<file path="src/rtl/pic_rw_control.sv">
// -----------------------------------------------------------------------------
// pic_rw_control
//
// Read/write control and initialization sequencer of an 8259-compatible PIC.
// Samples the CPU strobes and the internal data bus every cycle, commits a
// write on the cycle after the write strobe ends, runs the ICW1..ICW4
// initialization sequence, holds the resulting configuration and the
// interrupt mask, decodes OCW2/OCW3, and selects the CPU read-back byte.
//
// Ports:
//   clk, rst_n          system clock, asynchronous active-low reset
//   cs_n, rd_n, wr_n    CPU chip select / read / write strobes (active low)
//   a0                  CPU address bit 0
//   internal_d[7:0]     write data from the data bus buffer
//   irr[7:0], isr[7:0]  request / in-service registers for read-back
//   read_data[7:0]      byte to drive on a CPU read (0 when not reading)
//   read_oe             a valid CPU read is in progress
//   init_done           ICW sequence complete
//   ltim, sngl          ICW1 D3, D1
//   vector_base[4:0]    ICW2 D7:D3
//   cascade_cfg[7:0]    ICW3 byte
//   aeoi, upm           ICW4 D1, D0
//   imr[7:0]            interrupt mask register (OCW1)
//   ocw2_cmd[7:0]       last OCW2 byte
//   ocw2_valid          one-cycle pulse when ocw2_cmd is updated
//   ris, smm            OCW3 read-ISR select, special mask mode
// -----------------------------------------------------------------------------
module pic_rw_control (
    input  logic       clk,
    input  logic       rst_n,
    input  logic       cs_n,
    input  logic       rd_n,
    input  logic       wr_n,
    input  logic       a0,
    input  logic [7:0] internal_d,
    input  logic [7:0] irr,
    input  logic [7:0] isr,
    output logic [7:0] read_data,
    output logic       read_oe,
    output logic       init_done,
    output logic       ltim,
    output logic       sngl,
    output logic [4:0] vector_base,
    output logic [7:0] cascade_cfg,
    output logic       aeoi,
    output logic       upm,
    output logic [7:0] imr,
    output logic [7:0] ocw2_cmd,
    output logic       ocw2_valid,
    output logic       ris,
    output logic       smm
);

    typedef enum logic [2:0] {
        ST_UNINIT    = 3'd0,
        ST_WAIT_ICW2 = 3'd1,
        ST_WAIT_ICW3 = 3'd2,
        ST_WAIT_ICW4 = 3'd3,
        ST_READY     = 3'd4
    } state_t;

    // Strobe / bus samples from the previous cycle
    logic       cs_n_r, wr_n_r, rd_n_r, a0_r;
    logic [7:0] data_r;

    // Architectural state
    state_t     state_r, state_s;
    logic       ic4_r, ic4_s;
    logic       init_done_r, init_done_s;
    logic       ltim_r, ltim_s;
    logic       sngl_r, sngl_s;
    logic [4:0] vector_base_r, vector_base_s;
    logic [7:0] cascade_cfg_r, cascade_cfg_s;
    logic       aeoi_r, aeoi_s;
    logic       upm_r, upm_s;
    logic [7:0] imr_r, imr_s;
    logic [7:0] ocw2_cmd_r, ocw2_cmd_s;
    logic       ocw2_valid_r, ocw2_valid_s;
    logic       ris_r, ris_s;
    logic       smm_r, smm_s;

    logic       commit_s;
    logic       read_oe_s;
    logic [7:0] read_data_s;

    // A write that overlapped a read strobe never commits (rd_n_r must be 1).
    assign commit_s = wr_n & ~wr_n_r & ~cs_n_r & rd_n_r;

    // Sample the CPU strobes and data bus every cycle
    always_ff @(posedge clk or negedge rst_n) begin
        if (!rst_n) begin
            cs_n_r <= 1'b1;
            wr_n_r <= 1'b1;
            rd_n_r <= 1'b1;
            a0_r   <= 1'b0;
            data_r <= 8'h00;
        end else begin
            cs_n_r <= cs_n;
            wr_n_r <= wr_n;
            rd_n_r <= rd_n;
            a0_r   <= a0;
            data_r <= internal_d;
        end
    end

    // Sequencer state and configuration registers
    always_ff @(posedge clk or negedge rst_n) begin
        if (!rst_n) begin
            state_r       <= ST_UNINIT;
            ic4_r         <= 1'b0;
            init_done_r   <= 1'b0;
            ltim_r        <= 1'b0;
            sngl_r        <= 1'b0;
            vector_base_r <= 5'd0;
            cascade_cfg_r <= 8'h00;
            aeoi_r        <= 1'b0;
            upm_r         <= 1'b0;
            imr_r         <= 8'h00;
            ocw2_cmd_r    <= 8'h00;
            ocw2_valid_r  <= 1'b0;
            ris_r         <= 1'b0;
            smm_r         <= 1'b0;
        end else begin
            state_r       <= state_s;
            ic4_r         <= ic4_s;
            init_done_r   <= init_done_s;
            ltim_r        <= ltim_s;
            sngl_r        <= sngl_s;
            vector_base_r <= vector_base_s;
            cascade_cfg_r <= cascade_cfg_s;
            aeoi_r        <= aeoi_s;
            upm_r         <= upm_s;
            imr_r         <= imr_s;
            ocw2_cmd_r    <= ocw2_cmd_s;
            ocw2_valid_r  <= ocw2_valid_s;
            ris_r         <= ris_s;
            smm_r         <= smm_s;
        end
    end

    // Next-state and register update decode for a committed write
    always_comb begin
        state_s       = state_r;
        ic4_s         = ic4_r;
        init_done_s   = init_done_r;
        ltim_s        = ltim_r;
        sngl_s        = sngl_r;
        vector_base_s = vector_base_r;
        cascade_cfg_s = cascade_cfg_r;
        aeoi_s        = aeoi_r;
        upm_s         = upm_r;
        imr_s         = imr_r;
        ocw2_cmd_s    = ocw2_cmd_r;
        ocw2_valid_s  = 1'b0;
        ris_s         = ris_r;
        smm_s         = smm_r;

        if (commit_s) begin
            if (!a0_r && data_r[4]) begin
                // ICW1 restarts initialization from any state
                ltim_s      = data_r[3];
                sngl_s      = data_r[1];
                ic4_s       = data_r[0];
                imr_s       = 8'h00;
                ris_s       = 1'b0;
                smm_s       = 1'b0;
                aeoi_s      = 1'b0;
                upm_s       = 1'b0;
                init_done_s = 1'b0;
                state_s     = ST_WAIT_ICW2;
            end else begin
                case (state_r)
                    ST_WAIT_ICW2: begin
                        if (a0_r) begin
                            vector_base_s = data_r[7:3];
                            if (!sngl_r) begin
                                state_s = ST_WAIT_ICW3;
                            end else if (ic4_r) begin
                                state_s = ST_WAIT_ICW4;
                            end else begin
                                state_s     = ST_READY;
                                init_done_s = 1'b1;
                                aeoi_s      = 1'b0;
                                upm_s       = 1'b0;
                            end
                        end else begin
                            state_s = ST_WAIT_ICW2;
                        end
                    end
                    ST_WAIT_ICW3: begin
                        if (a0_r) begin
                            cascade_cfg_s = data_r;
                            if (ic4_r) begin
                                state_s = ST_WAIT_ICW4;
                            end else begin
                                state_s     = ST_READY;
                                init_done_s = 1'b1;
                                aeoi_s      = 1'b0;
                                upm_s       = 1'b0;
                            end
                        end else begin
                            state_s = ST_WAIT_ICW3;
                        end
                    end
                    ST_WAIT_ICW4: begin
                        if (a0_r) begin
                            aeoi_s      = data_r[1];
                            upm_s       = data_r[0];
                            state_s     = ST_READY;
                            init_done_s = 1'b1;
                        end else begin
                            state_s = ST_WAIT_ICW4;
                        end
                    end
                    ST_READY: begin
                        if (a0_r) begin
                            imr_s = data_r;
                        end else if (!data_r[3]) begin
                            ocw2_cmd_s   = data_r;
                            ocw2_valid_s = 1'b1;
                        end else begin
                            // OCW3: each field only updates when its enable bit is set
                            if (data_r[1]) begin
                                ris_s = data_r[0];
                            end else begin
                                ris_s = ris_r;
                            end
                            if (data_r[6]) begin
                                smm_s = data_r[5];
                            end else begin
                                smm_s = smm_r;
                            end
                        end
                    end
                    default: begin
                        state_s = state_r;
                    end
                endcase
            end
        end else begin
            state_s = state_r;
        end
    end

    // Combinational read-back select
    always_comb begin
        read_oe_s   = ~cs_n & ~rd_n & wr_n;
        read_data_s = 8'h00;
        if (read_oe_s) begin
            if (a0) begin
                read_data_s = imr_r;
            end else if (ris_r) begin
                read_data_s = isr;
            end else begin
                read_data_s = irr;
            end
        end else begin
            read_data_s = 8'h00;
        end
    end

    assign read_oe     = read_oe_s;
    assign read_data   = read_data_s;
    assign init_done   = init_done_r;
    assign ltim        = ltim_r;
    assign sngl        = sngl_r;
    assign vector_base = vector_base_r;
    assign cascade_cfg = cascade_cfg_r;
    assign aeoi        = aeoi_r;
    assign upm         = upm_r;
    assign imr         = imr_r;
    assign ocw2_cmd    = ocw2_cmd_r;
    assign ocw2_valid  = ocw2_valid_r;
    assign ris         = ris_r;
    assign smm         = smm_r;

endmodule

</file>
<file path="config.mk">
export PLATFORM = ihp-sg13g2
export DESIGN_NAME = pic_rw_control
export DESIGN_NICKNAME = d
export VERILOG_FILES = /design/src/rtl/pic_rw_control.sv
export SDC_FILE = /design/constraint.sdc
export NUM_CORES = 1
export LEC_CHECK = 0
export BUFFER_PORTS_ARGS = -buffer_cell sg13g2_buf_2
export CORE_MARGIN = 22
export CORE_UTILIZATION = 50
export CTS_BUF_LIST = sg13g2_buf_2
export DETAILED_ROUTE_END_ITERATION = 12
export GPL_TIMING_DRIVEN = 0
export PLACE_DENSITY = 0.78
export SETUP_SLACK_MARGIN = 0.1
export SYNTH_ARGS = -nofsm -noshare
export SYNTH_HDL_FRONTEND = slang
export SYNTH_SLANG_ARGS = --single-unit
export TNS_END_PERCENT = 1
</file>
<file path="constraint.sdc">
create_clock -name clk -period 2.8 [get_ports clk]
set_input_delay 0.56 -clock clk [delete_from_list [all_inputs] [get_ports clk]]
set_output_delay 0.56 -clock clk [all_outputs]
set_load 0.005 [all_outputs]
</file>
Word level (Yosys, flattened, before mapping)
Index checks and enable logic that the tools add are counted.

storage, ports and cells
  bits in registers = 52
  input port bits = 30

operators by class
  eq/ne operators = 9
  muxes and demuxes = 49
  bitwise operators = 12
  reduce and logical (&&, ||, !) cells = 17

operators with widths
  operator              number
  $mux W8               6
  $mux W1               33
  $mux W3               6
  $reduce_and A5 Y1     3
  $ne A3 B3 Y1 const B  4
  $reduce_bool A2 Y1    5
  $pmux W1 S3           3
  $pmux W3 S3           1
  $reduce_and A4 Y1     2
  $not A1 Y1            7
  $eq A3 B2 Y1 const B  2
  $reduce_and A6 Y1     1
  $and A1 B1 Y1         5
  $reduce_and A2 Y1     2
  $reduce_bool A4 Y1    1
  $eq A3 B1 Y1 const B  1
  $eq A3 B3 Y1 const B  1
  $reduce_and A3 Y1     1
  $ne A2 B1 Y1 const B  1
  $logic_and A1 B1 Y1   1
  $logic_not A1 Y1      1

Longest topological paths before layout
Gate-level depths: netlist of the first run.

  word-level depth = 5
  depth in mapped cells = 6
  gate-level depth less buffers = 4

Worst setup path after synthesis of the first run
No wires, ideal clock.

  kind = in2out
  from = in a0
  to = out read_data[5]
  arrival time = 0.870 ns
  data required time = 2.240 ns
  slack = 1.370 ns
  cell stages on the path = 4
  buffers on the path = 1
  cells stage by stage = buf_1 nand2b_1 o21ai_1 nor2_1

between the ends
  word-level cells in the longest chain between the ends = 2

RTL lines
  what             line  RTL
  start, declared  34    input logic a0,
  $mux W8          250   if (a0) begin
  $mux W8          249   if (read_oe_s) begin
  end, declared    38    output logic [7:0] read_data,

No other way between the ends.

Final worst setup path of the first run
Same ends and word-level chain as after synthesis.

==> run_results.csv, run 1 <==
group,metric,value,unit
drt,drt-metal2-wl,4.17,mm
run,drv_cap,0,
synth,syn_area,4350,um2
drt,wl_metal4,101,um
floorplan,initial_core_util,51.5,%
sta,period_minus_slack,1780,ps
synth,ys_ff_latch,52,
clock_tree,cts_setup_buffers,0,
sta,maxSlewViolCount,0,
floorplan,die_w,137,um
synth,yosysSeqAreaShare,58.6,%
synth,synthCells,219,
placement,port_buffers,74,
drt,via_count,1868,
clock_tree,numCtsBuffers,9,
placement,globalplace.congestion,0.588,
synth,ys_types,29,
clock_tree,clkTransAtPathRegs,80,ps
global_route,grt_overflow_total,0,
synth,yosysTopAreaCell,"dfrbpq_1",
drt,drtPass1Iterations,4,
worst_setup_path,worstPathRequired,2240,ps
global_route,grt_max_degree,9,
layout,area_growth,20.6,%
floorplan,fp.dieH,137,um
drt,drtIter0Drc,92,
sta,whs,294,ps
sta,setup_viol,0,
global_route,antenna_found_initial,0,
sta,fin_crit_sh,63.6,%
sta,worst_pin_slew,410,ps
drt,wl_per_cell,27.1,um
sta,fanout_violations,0,
layout,num_antenna_cells,0,
sta,hold_viol_final,0,
worst_setup_path,cp-startpoint,"a0",
drt,routed_via_density,5.78,
floorplan,core_area,8450,um2
power,pwr_density_cell,273,nW/um2
clock_tree,insertion_delay,270,ps
global_route,grt_pass1_wl,13.1,mm
min_path,worstHoldPathCells,1,
worst_setup_path,endpoint_kind,"output port",
layout,final_cell_mix,"buf_2 (83), dfrbpq_1 (52), mux2_1 (32)",
drt,drc,0,
floorplan,nWellTaps,0,
drt,dr_wl_metal3,4.43,mm
clock_tree,cts-root-buf,"buf_2",
worst_setup_path,worst_r2r_path_depth,8,
drt,wirelength,8.75,mm
worst_setup_path,crit_type,"in2out",
floorplan,io_pins,76,
clock_tree,h-tree-depth,3,
worst_setup_path,r2r_start,"a0_r$_DFF_PN0_",
synth,avgSynthCellArea,19.9,um2
synth,synth_warnings,1,
placement,dp_worst_setup_slack,1020,ps
clock_tree,postCtsHoldBufs,0,
worst_setup_path,cp.arrival,1220,ps
sta,rsz0062_at_grt,"no",
drt,ant_nets,0,
synth,synth_nets,249,
synth,synth_area_leaders,"dfrbpq_1 (59%), mux2_1 (13%), o21ai_1 (5.6%)",
worst_setup_path,reg2reg_to,"imr[6]$_DFFE_PN0P_",
floorplan,rows,24,
global_route,grt_pass1_vias,2007,
sta,relSlewSlack,83.7,%
floorplan,dieArea,18800,um2
power,p_leak,230,nW
power,peakVddDrop,0.00440,V
sta,setup_slack,1020,ps
layout,final_nets,351,
layout,final_common_cell,"buf_2",
sta,fin_worst_skew,11.7,ps
worst_setup_path,path_max_fanout,8,
clock_tree,cts_buffer_depth,2,
sta,final.setup.tns,0,ps
layout,fin_util,62.1,%
min_path,hold_class,"reg2reg",
global_route,grt_usage,6.28,%
synth,synth.top_cell.area_share,58.6,%
clock_tree,cts_resized,0,
placement,place_hpwl,6.95,mm
clock_tree,cts.sinks,52,
worst_setup_path,start_kind,"input pin",
outcome,status,"finished clean",
layout,drive_gt1_share,29.4,%
clock_tree,cts_tree,"built",
sta,timing.fmax,562,MHz
worst_setup_path,endpoint,"read_data[5]",
worst_setup_path,r2r_setup_slack,1240,ps
state kept, by name, indices dropped and copies added, names as in the netlist:
register,cells
cascade_cfg,8
data_r,8
imr,8
ocw2_cmd,7
vector_base,5
state_r,3
a0_r,1
aeoi,1
cs_n_r,1
ic4_r,1
init_done,1
ltim,1
ocw2_valid,1
rd_n_r,1
ris,1
smm,1
sngl,1
upm,1
wr_n_r,1
area by class of cell:
| class | instances | area, um2 |
|---|---|---|
| tie | 1 | 7.26 |
| clock buffer | 9 | 81.6 |
| multi-input combinational | 145 | 1620 |
| sequential | 52 | 2550 |
| fill | 427 | 3200 |
| inverter | 11 | 59.9 |
| timing repair buffer | 91 | 795 |
| clock inverter | 4 | 21.8 |
| buffer | 10 | 118 |
worst min path at each step:
stage | startpoint | to | slack (ps)
after floorplan | ocw2_cmd[4]$_DFFE_PN0P_ | ocw2_cmd[4]$_DFFE_PN0P_ | 260
after global placement | ocw2_cmd[4]$_DFFE_PN0P_ | ocw2_cmd[4]$_DFFE_PN0P_ | 260
after detailed placement | ocw2_cmd[4]$_DFFE_PN0P_ | ocw2_cmd[4]$_DFFE_PN0P_ | 270
after CTS | ocw2_cmd[4]$_DFFE_PN0P_ | ocw2_cmd[4]$_DFFE_PN0P_ | 290
after global routing | ocw2_cmd[4]$_DFFE_PN0P_ | ocw2_cmd[4]$_DFFE_PN0P_ | 310
final | ocw2_cmd[4]$_DFFE_PN0P_ | ocw2_cmd[4]$_DFFE_PN0P_ | 290
critical path, cell delays in order:
cell	delay, ps
buf_2	100
buf_1	120
buf_1	170
nand2b_1	90
o21ai_1	50
nor2_1	50
buf_2	90
per-stage QoR:
stage	power [mW]	cells	cell area (um2)
after CTS	1.44	323	5250
after global routing	1.48	323	5250
after global placement	1.23	293	5020
after detailed placement	1.24	310	5150
final	1.43	323	5250
after floorplan	1.16	219	4350
power breakdown:
part           switching [mW]  internal, mW
logic                  0.0769        0.0753
registers              0.0243          1.04
clock network           0.150        0.0682
cells in the mapped netlist:
library cell / number
inv_1: 11
nand4_1: 9
nand3_1: 3
nand2_1: 24
a21oi_1: 3
nand2b_2: 1
or4_1: 2
buf_8: 1
nand2_2: 1
nand2b_1: 14
o21ai_1: 27
nand3b_1: 1
and2_1: 2
and3_1: 1
nor2b_1: 1
nor3_1: 3
nor2_2: 1
tielo: 1
a22oi_1: 3
buf_4: 4
nor4_2: 1
buf_1: 5
nor3_2: 1
and2_2: 1
nor2_1: 12
mux2_1: 32
nor2b_2: 1
dfrbpq_1: 52
a21o_1: 1
logic make-up after synthesis:
kind of cell | count (synthesis) | share of synthesized area (%)
and+or+nand+nor | 79 | 16.6
DFF | 52 | 58.6
other | 1 | 0.167
buffers and inverters | 21 | 4.09
muxes | 32 | 13.3
AOI/OAI and AO/OA | 34 | 7.30
per-layer routing:
layer	track usage (%)	share of wire [%]	vias up
Metal1	-	-	995
Metal2	14.1	48	838
Metal3	11.3	51	29
Metal4	0	1.2	6
Metal5	0	0.53	-
Power figures use the tool's default switching activity.
==> run 2: changes to the inputs <==
- ABC_AREA: unset -> 1
- PLACE_DENSITY: 0.78 -> 0.79
- clock period: 2.8 -> 1.9 ns (I/O delays scaled with it)
==> run_results.csv, run 2 <==
group,metric,value,unit
outcome,status,"finished clean",
placement,place_area,5050,um2
min_path,hold_class,"in2reg",
sta,whs,200,ps
drt,drt-metal2-wl,4.70,mm
floorplan,fp.dieH,136,um
global_route,grt_pass1_vias,2119,
layout,stdcell_count,364,
layout,final_common_cell,"buf_2",
synth,ys_types,23,
synth,ys_ff_latch,52,
floorplan,die_w,136,um
global_route,grt_pass1_wl,13.7,mm
clock_tree,cts.sinks,52,
sta,fin_worst_skew,12.9,ps
min_path,worstHoldPathCells,1,
worst_setup_path,cp.arrival,1220,ps
sta,rsz0062_at_grt,"no",
sta,fin_crit_sh,84.0,%
placement,dp_worst_setup_slack,410,ps
synth,avgSynthCellArea,16.4,um2
layout,fillers,454,
worst_setup_path,path_common_cell,"buf_1",
drt,via_count,2092,
synth,syn_area,4260,um2
power,pwr_density_cell,458,nW/um2
global_route,grt_usage,6.87,%
drt,drtPass1Iterations,4,
clock_tree,insertion_delay,260,ps
run,drv_cap,0,
worst_setup_path,endpoint_kind,"output port",
layout,num_antenna_cells,0,
worst_setup_path,r2r_setup_slack,680,ps
clock_tree,clkTransAtPathRegs,70,ps
synth,synth.top_cell.area_share,59.8,%
layout,final_nets,392,
clock_tree,cts_resized,0,
drt,wl_metal4,307,um
power,peakVddDrop,0.00357,V
layout,drive_gt1_share,27.7,%
worst_setup_path,path_max_fanout,8,
global_route,grt_overflow_total,0,
worst_setup_path,worstPathRequired,1520,ps
layout,final_cell_mix,"buf_2 (85), nand2_1 (57), dfrbpq_1 (52)",
layout,multiInputGateArea,1480,um2
clock_tree,cts_tree,"built",
power,p_leak,226,nW
drt,dr_wl_metal3,4.25,mm
drt,ant_nets,0,
drt,drc,0,
clock_tree,cts_buffer_depth,2,
worst_setup_path,r2r_start,"a0_r$_DFF_PN0_",
drt,drtIter0Drc,99,
synth,synth_ff_type,"dfrbpq_1",
layout,fin_area,5160,um2
min_path,hold_path_end,"data_r[4]$_DFF_PN0_",
floorplan,initial_core_util,51.0,%
global_route,grt_max_degree,9,
sta,period_minus_slack,1600,ps
worst_setup_path,reg2reg_to,"cascade_cfg[0]$_DFFE_PN0P_",
sta,relSlewSlack,90.5,%
placement,place_hpwl,7.46,mm
floorplan,dieArea,18600,um2
synth,synth_nets,290,
sta,timing.fmax,626,MHz
worst_setup_path,slowest_delay,220,ps
synth,yosysTopAreaCell,"dfrbpq_1",
worst_setup_path,crit_buf_inv,4,
global_route,antenna_found_initial,0,
placement,globalplace.congestion,0.523,
worst_setup_path,worst_r2r_path_depth,6,
layout,area_growth,21.1,%
worst_setup_path,start_kind,"flip-flop",
clock_tree,h-tree-depth,3,
floorplan,rows,24,
synth,synthCells,260,
synth,yosysSeqAreaShare,59.8,%
clock_tree,cts-root-buf,"buf_2",
layout,fin_util,61.7,%
floorplan,io_pins,76,
sta,final.setup.tns,0,ps
drt,wl_per_cell,25.4,um
worst_setup_path,crit_type,"reg2out",
layout,seq_area,2550,um2
sta,maxSlewViolCount,0,
power,finalPower,2.36,mW
synth,synth_area_leaders,"dfrbpq_1 (60%), nand2_1 (9.7%), o21ai_1 (9.2%)",
clock_tree,cts_setup_buffers,0,
worst_setup_path,cp_cell_sequence,"inv_1 > buf_1 > buf_1 > nand2b_1 > o21ai_1 > a21oi_1 > buf_2",
drt,wirelength,9.26,mm
sta,hold_viol_final,0,
synth,yosysMostFrequentCell,"nand2_1",
synth,synth_warnings,1,
drt,routed_via_density,5.75,
worst_setup_path,crit_family,"buffers and inverters",
floorplan,core_area,8360,um2
sta,worst_pin_slew,237,ps
worst_setup_path,slowest_stage,"dfrbpq_1",
floorplan,nWellTaps,0,
sta,fanout_violations,0,
clock_tree,postCtsHoldBufs,0,
placement,dpl.cell_count,351,
min_path,worstHoldStart,"internal_d[4]",
placement,port_buffers,74,
sta,setup_slack,303,ps
sta,setup_viol,0,
clock_tree,numCtsBuffers,9,
synth,yosys-top-cells-count,"nand2_1 (57), dfrbpq_1 (52), o21ai_1 (43)",
run 2: cell count changes after synthesis, sizes merged, moves of 6 or more:
cell and change:
nand2 +37, mux2 -31, inv +18, nand3 +18
o21ai +16, nand4 -9, nand2b -7, a21oi +6
run 2: power breakdown:
part | internal (mW) | switching (mW)
clock | 0.101 | 0.217
sequential | 1.64 | 0.0700
combinational | 0.145 | 0.188
run 2: area by class of cell:
class	instances	area share (%)
plain buffers	7	1.20
repair buffers	91	15.4
inverters	29	3.24
tie cells	1	0.141
flip-flops and latches	52	49.4
clock buffers	9	1.58
multi-input cells	171	28.6
clock inverters	4	0.422
run 2: worst max path at each step:
stage / endpoint / cells after the start / slack (ps) / startpoint
floorplan: read_data[5] / 4 / 720 / a0
global placement: read_data[6] / 6 / 490 / a0
detailed placement: read_data[6] / 7 / 410 / a0
CTS: read_data[5] / 7 / 300 / ris$_DFFE_PN0P_
global route: read_data[5] / 7 / 170 / ris$_DFFE_PN0P_
finish: read_data[5] / 7 / 300 / ris$_DFFE_PN0P_
run 2: cells by family after synthesis:
logic type / Yosys count / synth area share (%)
flops: 52 / 59.8
simple gates: 117 / 22.9
buf+inv: 36 / 5.37
compound gates: 53 / 11.3
other cells: 1 / 0.170
mux: 1 / 0.426
run 2: routing by layer:
metal	global-route usage, %	part of all wire (%)	vias up
Metal5	0	0	-
Metal4	0.131	3.3	0
Metal3	10.8	46	52
Metal2	17.4	51	949
Metal1	-	-	1091
run 2: worst register-to-register path, delay by kind of cell, from the launching register on:
kind / cells / stage delay, ps
flops: 1 / 240
compound gates: 1 / 110
simple gates: 2 / 350
buf+inv: 3 / 390
==> run 3: changes to the inputs <==
- ABC_AREA: 1 -> 0
- CORE_UTILIZATION: 50 -> 48
- clock period: 1.9 -> 1.3 ns (I/O delays scaled with it)
==> run_results.csv, run 3 (synthesized netlist as in run 1, its figures left out) <==
group,metric,value,unit
outcome,status,"finished clean",
clock_tree,cts-root-buf,"buf_2",
layout,num_antenna_cells,0,
global_route,use_metal2,14.6,%
sta,hold_viol_final,0,
drt,dr_wl_metal3,4.57,mm
sta,setup_slack,46.5,ps
worst_setup_path,worst_r2r_path_depth,5,
sta,period_minus_slack,1250,ps
min_path,worstHoldPathCells,1,
clock_tree,insertion_delay,260,ps
global_route,grt_util_metal3,11.1,%
sta,fin_worst_skew,10.9,ps
placement,place_hpwl,7.18,mm
sta,setup_viol,0,
global_route,grt_pass1_vias,2055,
sta,maxSlewViolCount,0,
global_route,grtUsagemetal4,0.194,%
layout,drive_gt1_share,33.0,%
min_path,worstHoldStart,"internal_d[2]",
drt,wl_metal4,271,um
sta,timing.fmax,798,MHz
placement,place_area,5140,um2
worst_setup_path,r2r_start,"wr_n_r$_DFF_PN1_",
clock_tree,cts.sinks,52,
drt,routed_via_density,5.87,
global_route,antenna_found_initial,0,
worst_setup_path,r2r_setup_slack,150,ps
sta,relSlewSlack,89.2,%
sta,fin_crit_sh,96.4,%
floorplan,core_area,8980,um2
drt,via_count,1921,
drt,wl_per_cell,27.8,um
layout,final_common_cell,"buf_2",
drt,drt-metal2-wl,4.25,mm
sta,final.setup.tns,0,ps
clock_tree,h-tree-depth,3,
drt,drc,0,
worst_setup_path,path_max_fanout,3,
floorplan,io_pins,76,
global_route,grt_pass1_wl,13.5,mm
layout,final_nets,355,
drt,drtPass1Iterations,4,
drt,wirelength,9.09,mm
floorplan,fp.dieH,139,um
floorplan,die_w,139,um
floorplan,rows,25,
global_route,grt_overflow_total,0,
drt,drtIter0Drc,114,
clock_tree,numCtsBuffers,9,
worst_setup_path,worstPathRequired,1040,ps
worst_setup_path,cp.arrival,990,ps
placement,dp_worst_setup_slack,-184,ps
power,p_leak,255,nW
global_route,grt_max_degree,9,
layout,fin_util,60.3,%
clock_tree,clkTransAtPathRegs,80,ps
power,peakVddDrop,0.00745,V
worst_setup_path,start_kind,"flip-flop",
power,pwr_density_cell,576,nW/um2
clock_tree,cts_buffer_depth,2,
drt,ant_nets,0,
worst_setup_path,reg2reg_to,"ic4_r$_DFFE_PN0P_",
global_route,grt_usage,6.37,%
run,drv_cap,0,
global_route,busiest_layer,"Metal2",
worst_setup_path,endpoint_kind,"output port",
floorplan,initial_core_util,48.4,%
floorplan,nWellTaps,0,
sta,fanout_violations,0,
floorplan,dieArea,19400,um2
layout,fin_area,5410,um2
worst_setup_path,crit_type,"reg2out",
placement,globalplace.congestion,0.574,
min_path,hold_path_end,"data_r[2]$_DFF_PN0_",
min_path,hold_class,"in2reg",
layout,final_cell_mix,"buf_2 (85), dfrbpq_1 (50), mux2_1 (32)",
clock_tree,cts_tree,"built",
layout,area_growth,24.4,%
placement,port_buffers,74,
sta,worst_pin_slew,271,ps
sta,rsz0062_at_grt,"yes",
## run 3: what timing repair did
action | 4_1_cts | 5_1_grt
setup buffers | 2 | 3
gates resized for setup | 16 | 6
hold buffers | 0 | 0
endpoints found under the setup margin | 31 | 23
pin swaps | 3 | 1
## run 3: area by class of cell
class | count | area (um2)
plain buffers | 10 | 134
clock buffers | 9 | 81.6
clock inverters | 4 | 21.8
fillers | 470 | 3570
inverters | 11 | 59.9
multi-input cells | 145 | 1630
flip-flops and latches | 52 | 2550
tie cells | 1 | 7.26
repair buffers | 95 | 929
## run 3: worst max path at each step
stage,from,to,depth (start not counted)
detailed placement,a0_r$_DFF_PN0_,imr[6]$_DFFE_PN0P_,8
global route,ris$_DFFE_PN0P_,read_data[2],6
finish,ris$_DFFE_PN0P_,read_data[7],6
global placement,wr_n,cascade_cfg[4]$_DFFE_PN0P_,5
CTS,ris$_DFFE_PN0P_,read_data[2],6
floorplan,wr_n,cascade_cfg[3]$_DFFE_PN0P_,4
## run 3: critical path: stages (launching register included)
cell	delay (ps)
dfrbpq_2	220
buf_8	80
buf_1	80
mux2_1	160
o21ai_1	90
nor2_1	40
buf_2	80
## run 3: per-layer routing
layer   share of wire, %  up-vias
Metal5                 0        -
Metal4               3.0        0
Metal3                50       38
Metal2                47      871
Metal1                 -     1012
## run 3: report_power, final
group	switching (mW)	internal, mW
Clock	0.311	0.147
Combinational	0.175	0.188
Sequential	0.0572	2.24
Total	0.543	2.58
## run 3: metrics by stage
step,power [mW],cells,hold WS (ps)
floorplan,2.51,219,263
global placement,2.64,293,264
detailed placement,2.67,309,270
CTS,3.12,324,70.1
global route,3.22,327,40.0
finish,3.12,327,82.6
